$ cat config.mk
export PLATFORM = asap7
export DESIGN_NAME = sync_fifo_param
export DESIGN_NICKNAME = d
export VERILOG_FILES = /design/src/rtl/sync_fifo_param.sv
export SDC_FILE = /design/constraint.sdc
export NUM_CORES = 2
export LEC_CHECK = 0
export ABC_AREA = 1
export BUFFER_PORTS_ARGS = -buffer_cell BUFx2_ASAP7_75t_R
export CAP_MARGIN = 0
export CORE_MARGIN = 1
export CORE_UTILIZATION = 63
export CORNER = BC
export DETAILED_ROUTE_END_ITERATION = 16
export PLACE_DENSITY_LB_ADDON = 0.15
export SLEW_MARGIN = 20
export SYNTH_ARGS = -nofsm -noshare
export SYNTH_HDL_FRONTEND = slang
export SYNTH_SLANG_ARGS = --single-unit
$ cat constraint.sdc
# times in ps, capacitances in fF
create_clock -name clk -period 330 [get_ports clk]
set_input_delay 33 -clock clk [delete_from_list [all_inputs] [get_ports clk]]
set_output_delay 33 -clock clk [all_outputs]
set_load 2 [all_outputs]
$ cat src/rtl/sync_fifo_param.sv
// sync_fifo_param: parameterised synchronous FIFO built on a register array.
// Tracks occupancy in a registered level counter and derives all status flags from it.
// Keeps sticky overflow/underflow flags that are cleared by clr_err.
// Build option SYNC_FIFO_FWFT_EN: when defined, data_out shows the head word
// combinationally (first-word fall-through). When undefined, data_out is
// registered and updated on each accepted read.
module sync_fifo_param #(
  parameter int DATA_WIDTH = 32,
  parameter int ADDR_WIDTH = 6,
  parameter int AF_THRESH  = (2**ADDR_WIDTH) - 4,
  parameter int AE_THRESH  = 4
) (
  input  logic                  clk,
  input  logic                  rst,
  input  logic                  wr_en,
  input  logic [DATA_WIDTH-1:0] data_in,
  input  logic                  rd_en,
  input  logic                  flush,
  input  logic                  clr_err,
  output logic [DATA_WIDTH-1:0] data_out,
  output logic                  full,
  output logic                  empty,
  output logic                  almost_full,
  output logic                  almost_empty,
  output logic [ADDR_WIDTH:0]   level,
  output logic                  overflow,
  output logic                  underflow
);

  localparam int DEPTH = 2**ADDR_WIDTH;
  localparam logic [ADDR_WIDTH:0] DEPTH_L = (ADDR_WIDTH+1)'(DEPTH);
  localparam logic [ADDR_WIDTH:0] AF_L    = (ADDR_WIDTH+1)'(AF_THRESH);
  localparam logic [ADDR_WIDTH:0] AE_L    = (ADDR_WIDTH+1)'(AE_THRESH);

  logic [DATA_WIDTH-1:0] mem [DEPTH];
  logic [ADDR_WIDTH-1:0] wr_ptr;
  logic [ADDR_WIDTH-1:0] rd_ptr;
  logic [ADDR_WIDTH:0]   level_q;
  logic                  wr_acc;
  logic                  rd_acc;

  // Flags come straight from the registered level.
  assign level        = level_q;
  assign full         = (level_q == DEPTH_L);
  assign empty        = (level_q == '0);
  assign almost_full  = (level_q >= AF_L);
  assign almost_empty = (level_q <= AE_L);

  // A flush cycle suppresses both transfers.
  assign wr_acc = wr_en & ~full  & ~flush;
  assign rd_acc = rd_en & ~empty & ~flush;

  // Pointer and occupancy bookkeeping; the pointers wrap naturally at DEPTH.
  always_ff @(posedge clk or negedge rst) begin
    if (!rst) begin
      wr_ptr  <= '0;
      rd_ptr  <= '0;
      level_q <= '0;
    end else if (flush) begin
      wr_ptr  <= '0;
      rd_ptr  <= '0;
      level_q <= '0;
    end else begin
      if (wr_acc) wr_ptr <= wr_ptr + 1'b1;
      if (rd_acc) rd_ptr <= rd_ptr + 1'b1;
      case ({wr_acc, rd_acc})
        2'b10:   level_q <= level_q + 1'b1;
        2'b01:   level_q <= level_q - 1'b1;
        default: level_q <= level_q;
      endcase
    end
  end

  // Sticky error flags; setting has priority over clr_err, and a flush cycle leaves them untouched.
  always_ff @(posedge clk or negedge rst) begin
    if (!rst) begin
      overflow  <= 1'b0;
      underflow <= 1'b0;
    end else if (!flush) begin
      if (wr_en && full)     overflow <= 1'b1;
      else if (clr_err)      overflow <= 1'b0;
      if (rd_en && empty)    underflow <= 1'b1;
      else if (clr_err)      underflow <= 1'b0;
    end
  end

  // Storage array, deliberately not reset.
  always_ff @(posedge clk) begin
    if (wr_acc) mem[wr_ptr] <= data_in;
  end

`ifdef SYNC_FIFO_FWFT_EN
  // Head word is visible while non-empty; zero while empty.
  assign data_out = empty ? '0 : mem[rd_ptr];
`else
  // Registered read port, loaded only on an accepted read.
  always_ff @(posedge clk or negedge rst) begin
    if (!rst)        data_out <= '0;
    else if (rd_acc) data_out <= mem[rd_ptr];
  end
`endif

endmodule
==> results.md <==
* Outcome: finished with violations
* Failing checks: setup timing
* # DRC at 0
* RSZ-0062 raised after global routing: no
* Warnings, synthesis at 1
* Synthesized instance count at 11100
* Area Overhead vs Synth at 4.74%
* Critical path arrival at 401 ps
* Sequential share of the synthesized area at ~42%
* Setup violators final at 1
* # IOs at 83
* M4 routed WL at 5240 um
* Crit path max-delay family: simple AND/OR/NAND/NOR gates
* DP Wirelength at 23900 um
* Die Wd at 50.2 um
* CTS tree: built
* Min setup slack post-route at -0.183 ps
* Via count at 103000
* Delay of the slowest critical-path stage at 58 ps
* Total track usage at between 15 and 20%
* Residual overflow from global routing at 0
* Share of layout cells above drive strength 1 at 30.2%
* #FFs+latches synth at 2101
* Max Freq at 3030 MHz
* Mean Syn Cell Area at 0.131 um^2
* Post-route minimum period at 330 ps
* CTS Buf Count at 105
* Clk buf depth at 3
* Area contributors post-synth: DFFHQNx1, OA21x2, NAND2x1, AO21x1, AOI21x1
* Ys async rst share at under 10%
* Total chip power at slightly below 30 mW
* Routed Wire Length at 37400 um
* CTS root buffer: BUFx16f
* Clk slew on worst S/H paths at 21 ps
* Row cnt at 178
* Largest fanout on the critical path at 25
* Largest net degree at the start of global routing at 78
* # port buffers at 82
* Synth Cell Area at 0.00146 mm^2
* Worst slew pin tran at 244 ps
* Clk sink count at 2101
* Vias in the first global route at 88500
* Worst slew margin at approximately a quarter
* H-tree depth at 3
* Critical Path RT at 401 ps
* VDD IR-drop max at 0.0129 V
* M2 wire length at ~13000 um
* Synth cell types at 36
* Final Skew at 16.3 ps
* DIE AREA at 0.00252 mm^2
* Synth Flop Type: DFFHQNx1
* PD cells at 19400 mW/mm^2
* Leakage at 1140 nW
* Post-route ant nets at 0
* DRT iter0 DRCs at 2023
* CP Capture Type: register
* Die H at 50.2 um
* Max Cap Violations at 0
* Period utilization at 100%
* M3 wire length at 18300 um
* Critical path class: register to register
* Top-count cell post-synth: OA21x2
* Fin nets at 11000
* Buffers & Inverters on Critical Path at 4
* Wire per inst at 3.27 um
* TritonRoute pass-1 iters at 5
* Via density at 8.95
* Most common library cells after synthesis: OA21x2, DFFHQNx1, NAND2x1, AO21x1, BUFx2
* Sum of negative setup slack at -0.183 ps
* CP Launch Type: register
* Initial Util at 63.2%
* First-pass GRT wire length at roughly 54000 um
* Placer Congestion at roughly 0.60
* Max-slew violations at 0
* CP cell instances: NAND2x2, NOR2x1, AOI21x1, BUFx6f, AND3x1, BUFx6f, BUFx4f, NAND2x2, BUFx3, NAND2x1, OA21x2
* Leading area contributor after synthesis: DFFHQNx1
* CP max stage cell: DFFASRHQNx1
* Hold/Removal Path Class: primary input to register
* Synth top area share at 40.9%
* Final hold viol count at 0
* Core area at 0.00231 mm^2
* Clock Latency Late Sink at between 90 and 100 ps
* Ant diodes at 0
-- layout make-up --
| type | instances | area [um^2] |
|---|---|---|
| clock buffer | 170 | 59.4 |
| clock inverter | 26 | 3.34 |
| fill | 11500 | 782 |
| inverter | 350 | 15.5 |
| multi-input combinational | 7584 | 746 |
| sequential | 2101 | 617 |
| tap | 446 | 13.0 |
| tie | 53 | 2.32 |
| timing repair buffer | 728 | 73.5 |
-- worst paths after layout --
kind | start | endpoint | slack [ps] | depth (start not counted)
setup / recovery | level[1]$_DFFE_PN0P_ | mem[24][17]$_DFFE_PP_ | -0.2 | 11
setup reg to reg | level[1]$_DFFE_PN0P_ | mem[24][17]$_DFFE_PP_ | -0.2 | 11
hold / removal | data_in[15] | mem[27][15]$_DFFE_PP_ | 12 | 3
min in group asynchronous | rst | rd_ptr[4]$_DFFE_PN0P_ | 27 | 7
max in group asynchronous | rst | level[4]$_DFFE_PN0P_ | 251 | 8
hold reg to reg | mem[60][12]$_DFFE_PP_ | mem[60][12]$_DFFE_PP_ | 44 | 2
-- through the flow --
| stage | hold slack [ps] | worst slack, ps | util (%) | cell area (um^2) | cells |
|---|---|---|---|---|---|
| global placement | 43.9 | 3.78 | 63.1 | 1460 | 11100 |
| global route | 9.36 | 1.57 | 66.2 | 1530 | 11500 |
| detailed placement | 43.8 | -0.0627 | 63.1 | 1460 | 11100 |
| floorplan | 16.1 | 50.0 | - | 1460 | 11200 |
| finish | 12.4 | -0.183 | 66.2 | 1530 | 11500 |
| CTS | 0.000347 | 9.56 | 66.1 | 1530 | 11500 |
-- where the power goes --
part / switching [mW] / leakage, nW / internal (mW)
registers: 0.308 / 273 / 10.3
clock network: 3.56 / 62.7 / 5.42
logic: 5.97 / 808 / 4.12
-- sequential cells by signal, summed over array words and instances, names as in the netlist --
| register | cells |
|---|---|
| mem | 2048 |
| data_out | 32 |
| level | 7 |
| rd_ptr | 6 |
| wr_ptr | 6 |
| overflow | 1 |
| underflow | 1 |
-- cells by family (layout without fill, tap and decap cells) --
family,count (synthesis),after routing,share of synthesized area [%]
AOI/OAI and AO/OA,4484,4484,31.9
xor gates and xnor gates,7,7,0.0769
adders and majority gates,1,1,0.0140
buffers and inverters,1449,1274,6.82
DFF,2101,2101,42.3
other,1,53,0.00299
and+or+nand+nor,3092,3092,18.9
-- tightest hold or removal path, delay by kind of cell --
| family | cells | cell delay [ps] |
|---|---|---|
| compound gates | 1 | 28 |
| buf+inv | 2 | 48 |
-- per-layer routing --
metal / vias up / global-route usage [%] / part of all wire (%)
M1: 36500 / - / -
M2: 57800 / 41.4 / 34
M3: 7686 / 35.9 / 49
M4: 616 / 4.24 / 14
M5: 14 / 3.19 / 2.7
M6: 2 / 0.00244 / 0.035
M7: - / 0.0967 / 0.064
-- placed cells by master (no fill, tap or decap), drive strengths merged, types with 7 or more instances in the layout --
cell	netlist	layout
AOI22	26	26
OA21	2269	2269
DFFHQN	2048	2048
AO22	27	27
DFFASRHQN	53	53
OAI21	516	516
AO21	931	931
TIEHI	1	53
NOR2	694	694
NAND3	45	45
AND2	28	28
INV	350	372
AOI221	7	7
OR3	9	9
XOR2	7	7
AOI211	9	9
NAND2	1997	1997
AND3	310	310
OA22	7	7
OAI22	19	19
BUF	1099	898
AOI21	666	666
-- what timing repair did --
item | in CTS | in global routing
resized for setup | 0 | 2
endpoints found under the setup margin | 24 | 46
endpoints found under the hold margin | 541 | 0
setup buffers | 1 | 6
pin swaps | 2 | 2
hold buffers | 107 | 0
Power figures use the tool's default switching activity.
